===== config.mk =====
export PLATFORM = asap7
export DESIGN_NAME = ball_motion_gen
export DESIGN_NICKNAME = d
export VERILOG_FILES = /design/src/rtl/ball_motion_gen.sv
export SDC_FILE = /design/constraint.sdc
export NUM_CORES = 1
export LEC_CHECK = 0
export BUFFER_PORTS_ARGS = -buffer_cell BUFx2_ASAP7_75t_R
export CORE_MARGIN = 3
export CORE_UTILIZATION = 55
export CORNER = WC
export CTS_CLUSTER_SIZE = 28
export DETAILED_ROUTE_END_ITERATION = 16
export PLACE_DENSITY = 0.77
export SETUP_SLACK_MARGIN = 30.0
export SLEW_MARGIN = 30
export SYNTH_ARGS = -nofsm -noshare
export SYNTH_HDL_FRONTEND = slang
export SYNTH_SLANG_ARGS = --single-unit
export TNS_END_PERCENT = 100

===== constraint.sdc =====
# times in ps, capacitances in fF
create_clock -name CLK100MHZ -period 1040 [get_ports CLK100MHZ]
set_input_delay 156 -clock CLK100MHZ [delete_from_list [all_inputs] [get_ports CLK100MHZ]]
set_output_delay 156 -clock CLK100MHZ [all_outputs]
set_load 5 [all_outputs]

===== src/rtl/ball_motion_gen.sv =====
// ball_motion_gen: advances the ball position once per video frame, paced by
// the display's vertical sync. The ball is launched, flies under gravity, lands,
// rests for HOLD_FRAMES frames and then returns to its start point.
// Compile-time option: WALL_BOUNCE_EN. When it is defined, the ball reflects off
// the side walls. When it is undefined, the ball stops moving sideways at a wall
// and drops straight down along it.
module ball_motion_gen #(
  parameter int X0          = 100,
  parameter int Y0          = 400,
  parameter int FLOOR_Y     = 440,
  parameter int X_MAX       = 630,
  parameter int GRAVITY     = 1,
  parameter int HOLD_FRAMES = 30
) (
  input  logic              CLK100MHZ,
  input  logic              reset_n,
  input  logic              VGA_VS,
  input  logic              launch,
  input  logic signed [5:0] vx_init,
  input  logic signed [7:0] vy_init,
  output logic [9:0]        ball_x,
  output logic [9:0]        ball_y,
  output logic              in_flight,
  output logic              landed
);

  localparam int HW = (HOLD_FRAMES > 1) ? $clog2(HOLD_FRAMES) : 1;

  localparam logic [9:0]         X0_10    = 10'(X0);
  localparam logic [9:0]         Y0_10    = 10'(Y0);
  localparam logic [9:0]         FLOOR_10 = 10'(FLOOR_Y);
  localparam logic [9:0]         XMAX_10  = 10'(X_MAX);
  localparam logic signed [11:0] FLOOR_12 = 12'(FLOOR_Y);
  localparam logic signed [11:0] XMAX_12  = 12'(X_MAX);
  localparam logic signed [8:0]  GRAV_9   = 9'(GRAVITY);
  localparam logic [HW-1:0]      HOLD_LAST = HW'(HOLD_FRAMES - 1);

  typedef enum logic [1:0] {IDLE, FLIGHT, LANDED} state_t;

  state_t             state_reg;
  logic [9:0]         x_reg;
  logic [9:0]         y_reg;
  logic signed [5:0]  vx_reg;
  logic signed [7:0]  vy_reg;
  logic [HW-1:0]      hold_reg;

  logic vs_s1_reg, vs_s2_reg, vs_s3_reg;
  logic frame_tick_reg;

  logic signed [11:0] x_sum;
  logic signed [11:0] y_sum;
  logic signed [8:0]  vy_wide;
  logic signed [7:0]  vy_next;
  logic [9:0]         x_next;
  logic               wall_hit;
  logic signed [5:0]  vx_wall;

  assign ball_x = x_reg;
  assign ball_y = y_reg;

  // Synchronise VGA_VS and turn its falling edge into a one-cycle frame tick.
  always_ff @(posedge CLK100MHZ) begin
    if (!reset_n) begin
      vs_s1_reg      <= 1'b1;
      vs_s2_reg      <= 1'b1;
      vs_s3_reg      <= 1'b1;
      frame_tick_reg <= 1'b0;
    end else begin
      vs_s1_reg      <= VGA_VS;
      vs_s2_reg      <= vs_s1_reg;
      vs_s3_reg      <= vs_s2_reg;
      frame_tick_reg <= vs_s3_reg & ~vs_s2_reg;
    end
  end

  // Candidate position and velocity for the next frame, with wall clamps and
  // saturating gravity applied.
  always_comb begin
    x_sum   = $signed({2'b00, x_reg}) + $signed({{6{vx_reg[5]}}, vx_reg});
    y_sum   = $signed({2'b00, y_reg}) + $signed({{4{vy_reg[7]}}, vy_reg});
    vy_wide = $signed({vy_reg[7], vy_reg}) + GRAV_9;
    if (vy_wide > 9'sd127)
      vy_next = 8'sd127;
    else if (vy_wide < -9'sd128)
      vy_next = -8'sd128;
    else
      vy_next = vy_wide[7:0];
    wall_hit = 1'b1;
    if (x_sum[11])
      x_next = 10'd0;
    else if (x_sum > XMAX_12)
      x_next = XMAX_10;
    else begin
      x_next   = x_sum[9:0];
      wall_hit = 1'b0;
    end
`ifdef WALL_BOUNCE_EN
    // vx_init is limited to +/-31 in practice, so negation cannot overflow.
    vx_wall = -vx_reg;
`else
    vx_wall = 6'sd0;
`endif
  end

  // Launch / flight / landed / return state machine with registered outputs.
  always_ff @(posedge CLK100MHZ) begin
    if (!reset_n) begin
      state_reg <= IDLE;
      x_reg     <= X0_10;
      y_reg     <= Y0_10;
      vx_reg    <= 6'sd0;
      vy_reg    <= 8'sd0;
      hold_reg  <= '0;
      in_flight <= 1'b0;
      landed    <= 1'b0;
    end else begin
      landed <= 1'b0;
      case (state_reg)
        IDLE: begin
          // Launch takes priority over a coincident frame tick.
          if (launch) begin
            vx_reg    <= vx_init;
            vy_reg    <= vy_init;
            in_flight <= 1'b1;
            state_reg <= FLIGHT;
          end
        end
        FLIGHT: begin
          if (frame_tick_reg) begin
            x_reg  <= x_next;
            vy_reg <= vy_next;
            if (wall_hit)
              vx_reg <= vx_wall;
            if (y_sum >= FLOOR_12) begin
              y_reg     <= FLOOR_10;
              landed    <= 1'b1;
              in_flight <= 1'b0;
              hold_reg  <= '0;
              state_reg <= LANDED;
            end else if (y_sum[11]) begin
              y_reg  <= 10'd0;
              vy_reg <= 8'sd0;
            end else begin
              y_reg <= y_sum[9:0];
            end
          end
        end
        LANDED: begin
          if (frame_tick_reg) begin
            if (hold_reg == HOLD_LAST) begin
              x_reg     <= X0_10;
              y_reg     <= Y0_10;
              hold_reg  <= '0;
              state_reg <= IDLE;
            end else begin
              hold_reg <= hold_reg + HW'(1);
            end
          end
        end
        default: state_reg <= IDLE;
      endcase
    end
  end

endmodule


# [Word level (Yosys, flattened, before mapping)]
# Cells that the tools add are included.
[op_classes] add_sub_neg=4 order_cmp=4 eq_ne=9 mux=41 bitwise=2 n_reduce_logical=10
[op_table] operator="$mux 10" n=10
[op_table] operator="$mux 8" n=6
[op_table] operator="$pmux 10 s2" n=2
[op_table] operator="$mux 5" n=4
[op_table] operator="$mux 6" n=3
[op_table] operator="$pmux 8 s2" n=1
[op_table] operator="$reduce_and 4->1" n=4
[op_table] operator="$add 11x6->12" n=1
[op_table] operator="$add 11x8->12" n=1
[op_table] operator="$ge 12x10->1 const B" n=1
[op_table] operator="$gt 12x11->1 const B" n=1
[op_table] operator="$ne 2x2->1 const B" n=6
[op_table] operator="$pmux 6 s2" n=1
[op_table] operator="$mux 2" n=5
[op_table] operator="$pmux 5 s2" n=1
[op_table] operator="$add 8x2->9 const B" n=1
[op_table] operator="$gt 9x8->1 const B" n=1
[op_table] operator="$lt 9x8->1 const B" n=1
[op_table] operator="$mux 1" n=6
[op_table] operator="$pmux 2 s3" n=1
[op_table] operator="$reduce_and 3->1" n=2
[op_table] operator="$add 5x1->5 const B" n=1
[op_table] operator="$eq 5x5->1 const B" n=1
[op_table] operator="$reduce_and 5->1" n=1
[op_table] operator="other kinds (7)" n=8
[totals] register_bits=47 inputBits=18 elab_cells=82

# [Depth between registers and ports, before layout]
# Gate-level depths: netlist of the first run.
[logic_depth] depth_word=8 depth_mapped=12

# [Worst setup path before layout of the first run]
# Ideal clock, no wire load.
[synth_timing] path_type="register to register" start="reg x_reg[1], in the netlist ball_x[1]" end="reg vx_reg[0]" arrival_time_ps=642.1 setup_slack_ps=371.1 stages_incl_launch_ff=12 period_less_slack_ps=668.9 path_cell_list="DFFHQNx1 > INVx1 > FAx1 > OA22x2 > AOI211x1 > AOI221x1 > AO21x1 > OR3x1 > AOI221x1 > OA211x2 > OA211x2 > BUFx6f"
[synth_via] elab_chain_cells=6
[synth_lines] element="start: declaration" line_no="41" rtl="logic [9:0] x_reg;"
[synth_lines] element="start signal: assignment" line_no="130" rtl="x_reg <= x_next;"
[synth_lines] element="$add 11x6->12 *" line_no="79" rtl="x_sum = $signed({2'b00, x_reg}) + $signed({{6{vx_reg[5]}}, vx_reg});"
[synth_lines] element="$gt 12x11->1" line_no="91" rtl="else if (x_sum > XMAX_12)"
[synth_lines] element="$mux 1" line_no="91"
[synth_lines] element="$mux 1 *" line_no="89" rtl="if (x_sum[11])"
[synth_lines] element="$ne 2x2->1 (no source line) *"
[synth_lines] element="$reduce_and 4->1 (no source line) *"
[synth_lines] element="end signal: assignment" line_no="122" rtl="vx_reg <= vx_init;"
[synth_lines] element="end signal: assignment" line_no="133" rtl="vx_reg <= vx_wall;"
[synth_lines] element="end: declaration" line_no="43" rtl="logic signed [5:0] vx_reg;"
# Every way passes the cells marked *; elsewhere a longest branch is shown, timed or not.
# A chain may end at the register's enable or synchronous reset.

# [Final worst setup path of the first run]
[layout_timing] start="reg x_reg[0], in the netlist ball_x[0]" end="reg vx_reg[0]"
# The elaborated chain is that of the path after synthesis.

==> flow_metrics.tcl, run 1 <==
set metrics [dict create \
    die_area_um2 250.8 \
    reg2reg_slack_ps 365 \
    areaGrowthSynthToFinish_pct 5.233 \
    leakagePower_nw 754.4 \
    internal-power_uw 71.47 \
    cap_violations 0 \
    viasPerCell 7.384 \
    htree_num_levels 2 \
    yosys_warnings 1 \
    synth_async_sr_flop_share_pct 0 \
    relSlewSlack_pct 40.46 \
    first_pass_iters 4 \
    setup_viol 0 \
    drive_gt1_share_pct 41.08 \
    post-synth-top-area-fraction_pct 25.21 \
    endpoint_kind "flip-flop" \
    place_ws_ps 385.2 \
    period_minus_slack_ps 674.7 \
    avgSynthCellArea_um2 0.1226 \
    synth_area_leader_cell "DFFHQNx1" \
    mappedNetlistNets 454 \
    portBuffers 38 \
    fmax_ghz 1.482 \
    die_x_um 15.84 \
    routed_wl_mm 1.064 \
    nets 462 \
    fin_ws_ps 365.3 \
    finalSetupTns_ps 0 \
    core-area_um2 92.36 \
    rsz0062_at_grt "no" \
    p_switching_uw 26.75 \
    ios 40 \
    holdBufCountCts 0 \
    crit_fanout 10 \
    pwr-share-clk_pct 35.6 \
    layout_commonest_cell "DFFHQNx1" \
    hold_viol 0 \
    ant_nets 0 \
    yosysSeqAreaShare_pct 25.21 \
    grt.overflow.total 0 \
    place.gp.congestion 0.5600 \
    synth_ff_type "DFFHQNx1" \
    cts_tree "built" \
    cts-resized-gates 0 \
    grtUsageTotal_pct 5.031 \
    cts_root_buf "BUFx2" \
    hp-class "reg -> reg" \
    clkLatencyLatePin_ps 91 \
    netSwitchingFraction_pct 27.03 \
    pwr-share-seq_pct 45.8 \
    grt_pass1_vias 3505 \
    synth_cells 434 \
    power_density_mw_per_mm2 1767 \
    max_stage_delay_ps 109 \
    rows 35 \
    grt_max_degree 33 \
    clk_pin_slew_ps 80 \
    die_h_um 15.84 \
    drt-wirelength-per-cell_um 2.074 \
    drtIter0Drc 97 \
    combPwrFrac_pct 18.6 \
    synth_area_leaders "DFFHQNx1 (25%), AO21x1 (5.6%), OA21x2 (5.6%)" \
    cpMostUsedCell "OA211x2" \
    period_share_pct 64.88 \
    timing_worst_setup_path_type "reg -> reg" \
    post_synth_num_cell_types 43 \
    drc 0 \
    crit_chain "NOR2x1, FAx1, OA22x2, AOI211x1, AO211x2, OAI22x1, XNOR2x2, AOI221x1, OA211x2, OA211x2" \
    numCtsBuffers 5 \
    vdd_drop_max_uv 702.1 \
    fin_skew_ps 11.90 \
    path_delay_family "compound AO/OA/AOI/OAI gates" \
    cp.arrival_ps 743 \
    cp-start-kind "flip-flop" \
    start_util_pct 57.62 \
    worst_path_max_delay_cell "DFFHQNx1" \
    postCtsSetupBuffers 0 \
    diodes 0 \
    num_vias 3788 \
    clock-sinks 46 \
    path_buf_inv 0 \
    netlist_area_um2 53.22 \
    final_max_slew_viol_count 0 \
    grt_pass1_wl_mm 1.682 \
    cts_buffer_depth 2 \
    layout_common_cells "DFFHQNx1 (46), BUFx2 (44), INVx1 (43), AO21x1 (34), OA21x2 (29)" \
    largest_reg_flops 10 \
    status "complete, no violations" \
    tightest_slew_ps 190.5 \
    hpwl_um 831.5 \
    final_core_util_pct 60.63 \
    cp.required_ps 1108 \
    ys_seq_elements 46 \
]
-- metal layers --
metal	up-vias	share of wire, %	wire length, µm	GRT usage (%)
M7	-	0	0	0
M6	0	0	0	0
M5	0	3.9	41	1.522
M4	34	11	115	1.940
M3	206	49	521	10.38
M2	2032	36	387	10.44
M1	1516	-	-	-
-- synth_stat cells (3+ instances only) --
cell,n
DFFHQNx1,46
INVx1,43
AO21x1,34
OA21x2,29
OA211x2,24
AND2x2,23
BUFx2,23
NAND2x1,23
NOR2x1,22
OR3x1,20
XNOR2x2,16
AND3x1,15
OAI21x1,15
OR2x2,9
BUFx6f,8
XOR2x2,7
AO32x1,6
AOI21x1,6
BUFx3,5
OA22x2,5
AND4x1,4
AOI211x1,4
MAJx2,4
OA31x2,4
OR4x1,4
AO222x2,3
AO22x1,3
AOI221x1,3
BUFx8,3
-- path summary, 6_finish.rpt --
path                             endpoint  cells past startpoint      start
worst max-delay path            vx_reg[0]                     10  ball_x[0]
worst min-delay path            vs_s3_reg                      1  vs_s2_reg
worst max register to register  vx_reg[0]                     10  ball_x[0]
worst min register to register  vs_s3_reg                      1  vs_s2_reg
-- stage by stage --
stage	hold slack, ps	total power [mW]	area [µm²]	cells
6_report	58.02	0.09898	56.00	513
4_1_cts	58.46	0.09846	55.51	509
2_1_floorplan	67.36	0.06439	53.22	434
5_1_grt	60.89	0.1011	56.00	513
3_5_place_dp	68.78	0.06481	53.95	501
3_3_place_gp	67.84	0.06464	53.95	501
-- cell type report --
| cell class | instances | area (µm²) |
|---|---|---|
| Multi-Input combinational cell | 302 | 33.72 |
| Clock inverter | 1 | 0.3208 |
| Tie cell | 1 | 0.04374 |
| Inverter | 43 | 1.881 |
| Timing Repair Buffer | 43 | 3.339 |
| Clock buffer | 7 | 1.239 |
| Fill cell | 515 | 36.36 |
| Tap cell | 70 | 2.041 |
| Sequential cell | 46 | 13.41 |
-- power by group through the flow --
| stage | logic (mW) | clock network [mW] | registers [mW] |
|---|---|---|---|
| 2_1_floorplan | 0.0190 | 0 | 0.0453 |
| 3_3_place_gp | 0.0177 | 0 | 0.0470 |
| 3_5_place_dp | 0.0178 | 0 | 0.0470 |
| 4_1_cts | 0.0179 | 0.0353 | 0.0453 |
| 5_1_grt | 0.0192 | 0.0363 | 0.0455 |
| 6_report | 0.0184 | 0.0353 | 0.0453 |
-- kinds of logic after synthesis --
kind of cell / after synthesis / synth area share, %
adders and majority gates: 6 / 1.753
xor gates and xnor gates: 25 / 7.589
other: 1 / 0.08219
and+or+nand+nor: 124 / 20.88
buffers and inverters: 85 / 11.34
AOI/OAI and AO/OA: 147 / 33.15
DFF: 46 / 25.21
No activity file was read; power rests on OpenSTA's default activity.
==> run 2: changes to the inputs <==
- CORE_UTILIZATION: 55 -> 54
- PLACE_DENSITY: 0.77 -> 0.78
- clock period: 1040 -> 555 ps (I/O delays scaled with it)
==> run 2 against run 1 <==
- the run now ends with setup timing unresolved
- die area up 1.2%
- sequential power is 83% higher
- hold slack got worse by 39 ps
- utilization increased by 4.2 points
- worst setup slack worse by 430 ps
- register-to-register slack got worse by 430 ps
- fmax is 9.6% higher
- via count up 9.2%
- routed wire length increased by 6.2%
- critical endpoint is now vx_reg[5]
- largest cell class unchanged
==> flow_metrics.tcl, run 2 (same netlist as run 1, synthesis figures left out) <==
set metrics [dict create \
    drtIter0Drc 74 \
    whs_ps 19.18 \
    routed_wl_mm 1.130 \
    fin_skew_ps 9.159 \
    final_core_util_pct 64.86 \
    ant_nets 0 \
    rsz0062_at_grt "yes" \
    hold_viol 0 \
    grtUsageTotal_pct 5.213 \
    grt_max_degree 30 \
    combPwrFrac_pct 23.8 \
    leakagePower_nw 867.0 \
    holdBufCountCts 0 \
    numCtsBuffers 5 \
    placed_area_um2 58.38 \
    p_switching_uw 49.03 \
    relSlewSlack_pct 52.66 \
    areaGrowthSynthToFinish_pct 13.81 \
    place.gp.congestion 0.5743 \
    grt.overflow.total 0 \
    netSwitchingFraction_pct 28.14 \
    clkLatencyLatePin_ps 86 \
    cpMostUsedCell "OA211x2" \
    fill_cells 510 \
    endpoint_kind "flip-flop" \
    grt_pass1_wl_mm 1.759 \
    layout_commonest_cell "BUFx2" \
    cp-start-kind "flip-flop" \
    fmax_ghz 1.624 \
    period_share_pct 111.0 \
    cp.required_ps 620 \
    die_x_um 15.93 \
    period_minus_slack_ps 615.8 \
    vdd_drop_max_uv 993.0 \
    crit_chain "NOR2x1, FAx1, OA22x2, AOI211x1, AO211x2, OAI22x1, XNOR2x2, AOI221x1, OA211x2, OA211x2" \
    clock-sinks 46 \
    internal-power_uw 124.3 \
    largest_reg_flops 10 \
    start_util_pct 56.99 \
    pwr-share-clk_pct 28.7 \
    die_area_um2 253.7 \
    core-area_um2 93.38 \
    num_vias 4138 \
    viasPerCell 7.197 \
    design_area_um2 60.57 \
    max_stage_delay_ps 98 \
    drt-wirelength-per-cell_um 1.965 \
    die_h_um 15.93 \
    hpwl_um 872.8 \
    final_max_slew_viol_count 0 \
    place_ws_ps -48.30 \
    hp-class "in -> reg" \
    fin_ws_ps -60.81 \
    status "finished with violations" \
    cts_buffer_depth 2 \
    timing_worst_setup_path_type "reg -> reg" \
    htree_num_levels 2 \
    setup_viol 41 \
    grt_pass1_vias 3787 \
    power_density_mw_per_mm2 2876 \
    nets 524 \
    tightest_slew_ps 151.5 \
    layout_common_cells "BUFx2 (95), DFFHQNx1 (46), INVx1 (39), AO21x1 (33), OA21x2 (29)" \
    crit_fanout 6 \
    drive_gt1_share_pct 50.50 \
    drc 0 \
    final_cells 575 \
    path_delay_family "compound AO/OA/AOI/OAI gates" \
    path_buf_inv 0 \
    diodes 0 \
    rows 35 \
    worst_path_max_delay_cell "DFFHQNx1" \
    ios 40 \
    cap_violations 0 \
    cts_root_buf "BUFx2" \
    dp.cells 556 \
    pwr-share-seq_pct 47.6 \
    cp.arrival_ps 681 \
    violations "setup timing" \
    clk_pin_slew_ps 71 \
    portBuffers 38 \
    cts_tree "built" \
    first_pass_iters 4 \
]
-- run 2: changes by cell type in the layout (fill, tap and decap cells not counted), sizes merged --
cell / change
BUF: +62
CKINVDC: -1
INV: +1
-- run 2: power groups by stage --
stage          sequential [mW]  combinational (mW)  clock, mW
2_1_floorplan           0.0849              0.0357          0
3_3_place_gp            0.0859              0.0391          0
3_5_place_dp            0.0860              0.0396          0
4_1_cts                 0.0828              0.0407     0.0505
5_1_grt                 0.0832              0.0432     0.0525
6_report                0.0829              0.0414     0.0499
-- run 2: stage by stage --
stage               power [mW]  setup TNS [ps]
global placement        0.1250          -668.7
detailed placement      0.1256           -1008
global route            0.1788           -1899
CTS                     0.1741           -1164
floorplan               0.1206           -1305
finish                  0.1742           -1317
-- run 2: final cells by class --
cell class	instances	area, µm²	share of cell area, %
multi-input cells	302	34.06	56.24
flip-flops and latches	46	13.41	22.15
repair buffers	105	8.121	13.41
well taps	70	2.041	3.370
inverters	43	1.939	3.202
clock buffers	7	0.8748	1.444
clock inverters	1	0.07290	0.1204
tie cells	1	0.04374	0.07222
-- run 2: worst paths after layout --
| kind | from | to | slack (ps) | cells past startpoint |
|---|---|---|---|---|
| worst min register to register | vs_s1_reg | vs_s2_reg | 67 | 1 |
| worst max register to register | ball_x[0] | vx_reg[5] | -61 | 10 |
| worst min-delay path | vy_init[7] | vy_reg[7] | 19 | 3 |
| worst max-delay path | ball_x[0] | vx_reg[5] | -61 | 10 |
-- run 2: routing by layer --
metal | GRT usage, % | vias up | wire, µm | share of wire, %
M1 | - | 1641 | - | -
M2 | 11.33 | 2222 | 421 | 37
M3 | 10.39 | 242 | 529 | 47
M4 | 2.315 | 33 | 142 | 13
M5 | 1.192 | 0 | 36 | 3.2
M6 | 0 | 0 | 0 | 0
M7 | 0 | - | 0 | 0
-- run 2: worst min-delay path: stages --
cell and delay [ps]:
BUFx2 24, AOI22x1 15, AOI21x1 14
-- run 2: repair_timing --
item | CTS | global route
pin swaps | 16 | 14
setup buffers | 5 | 6
gates resized for setup | 10 | 6
setup endpoints to repair | 42 | 42
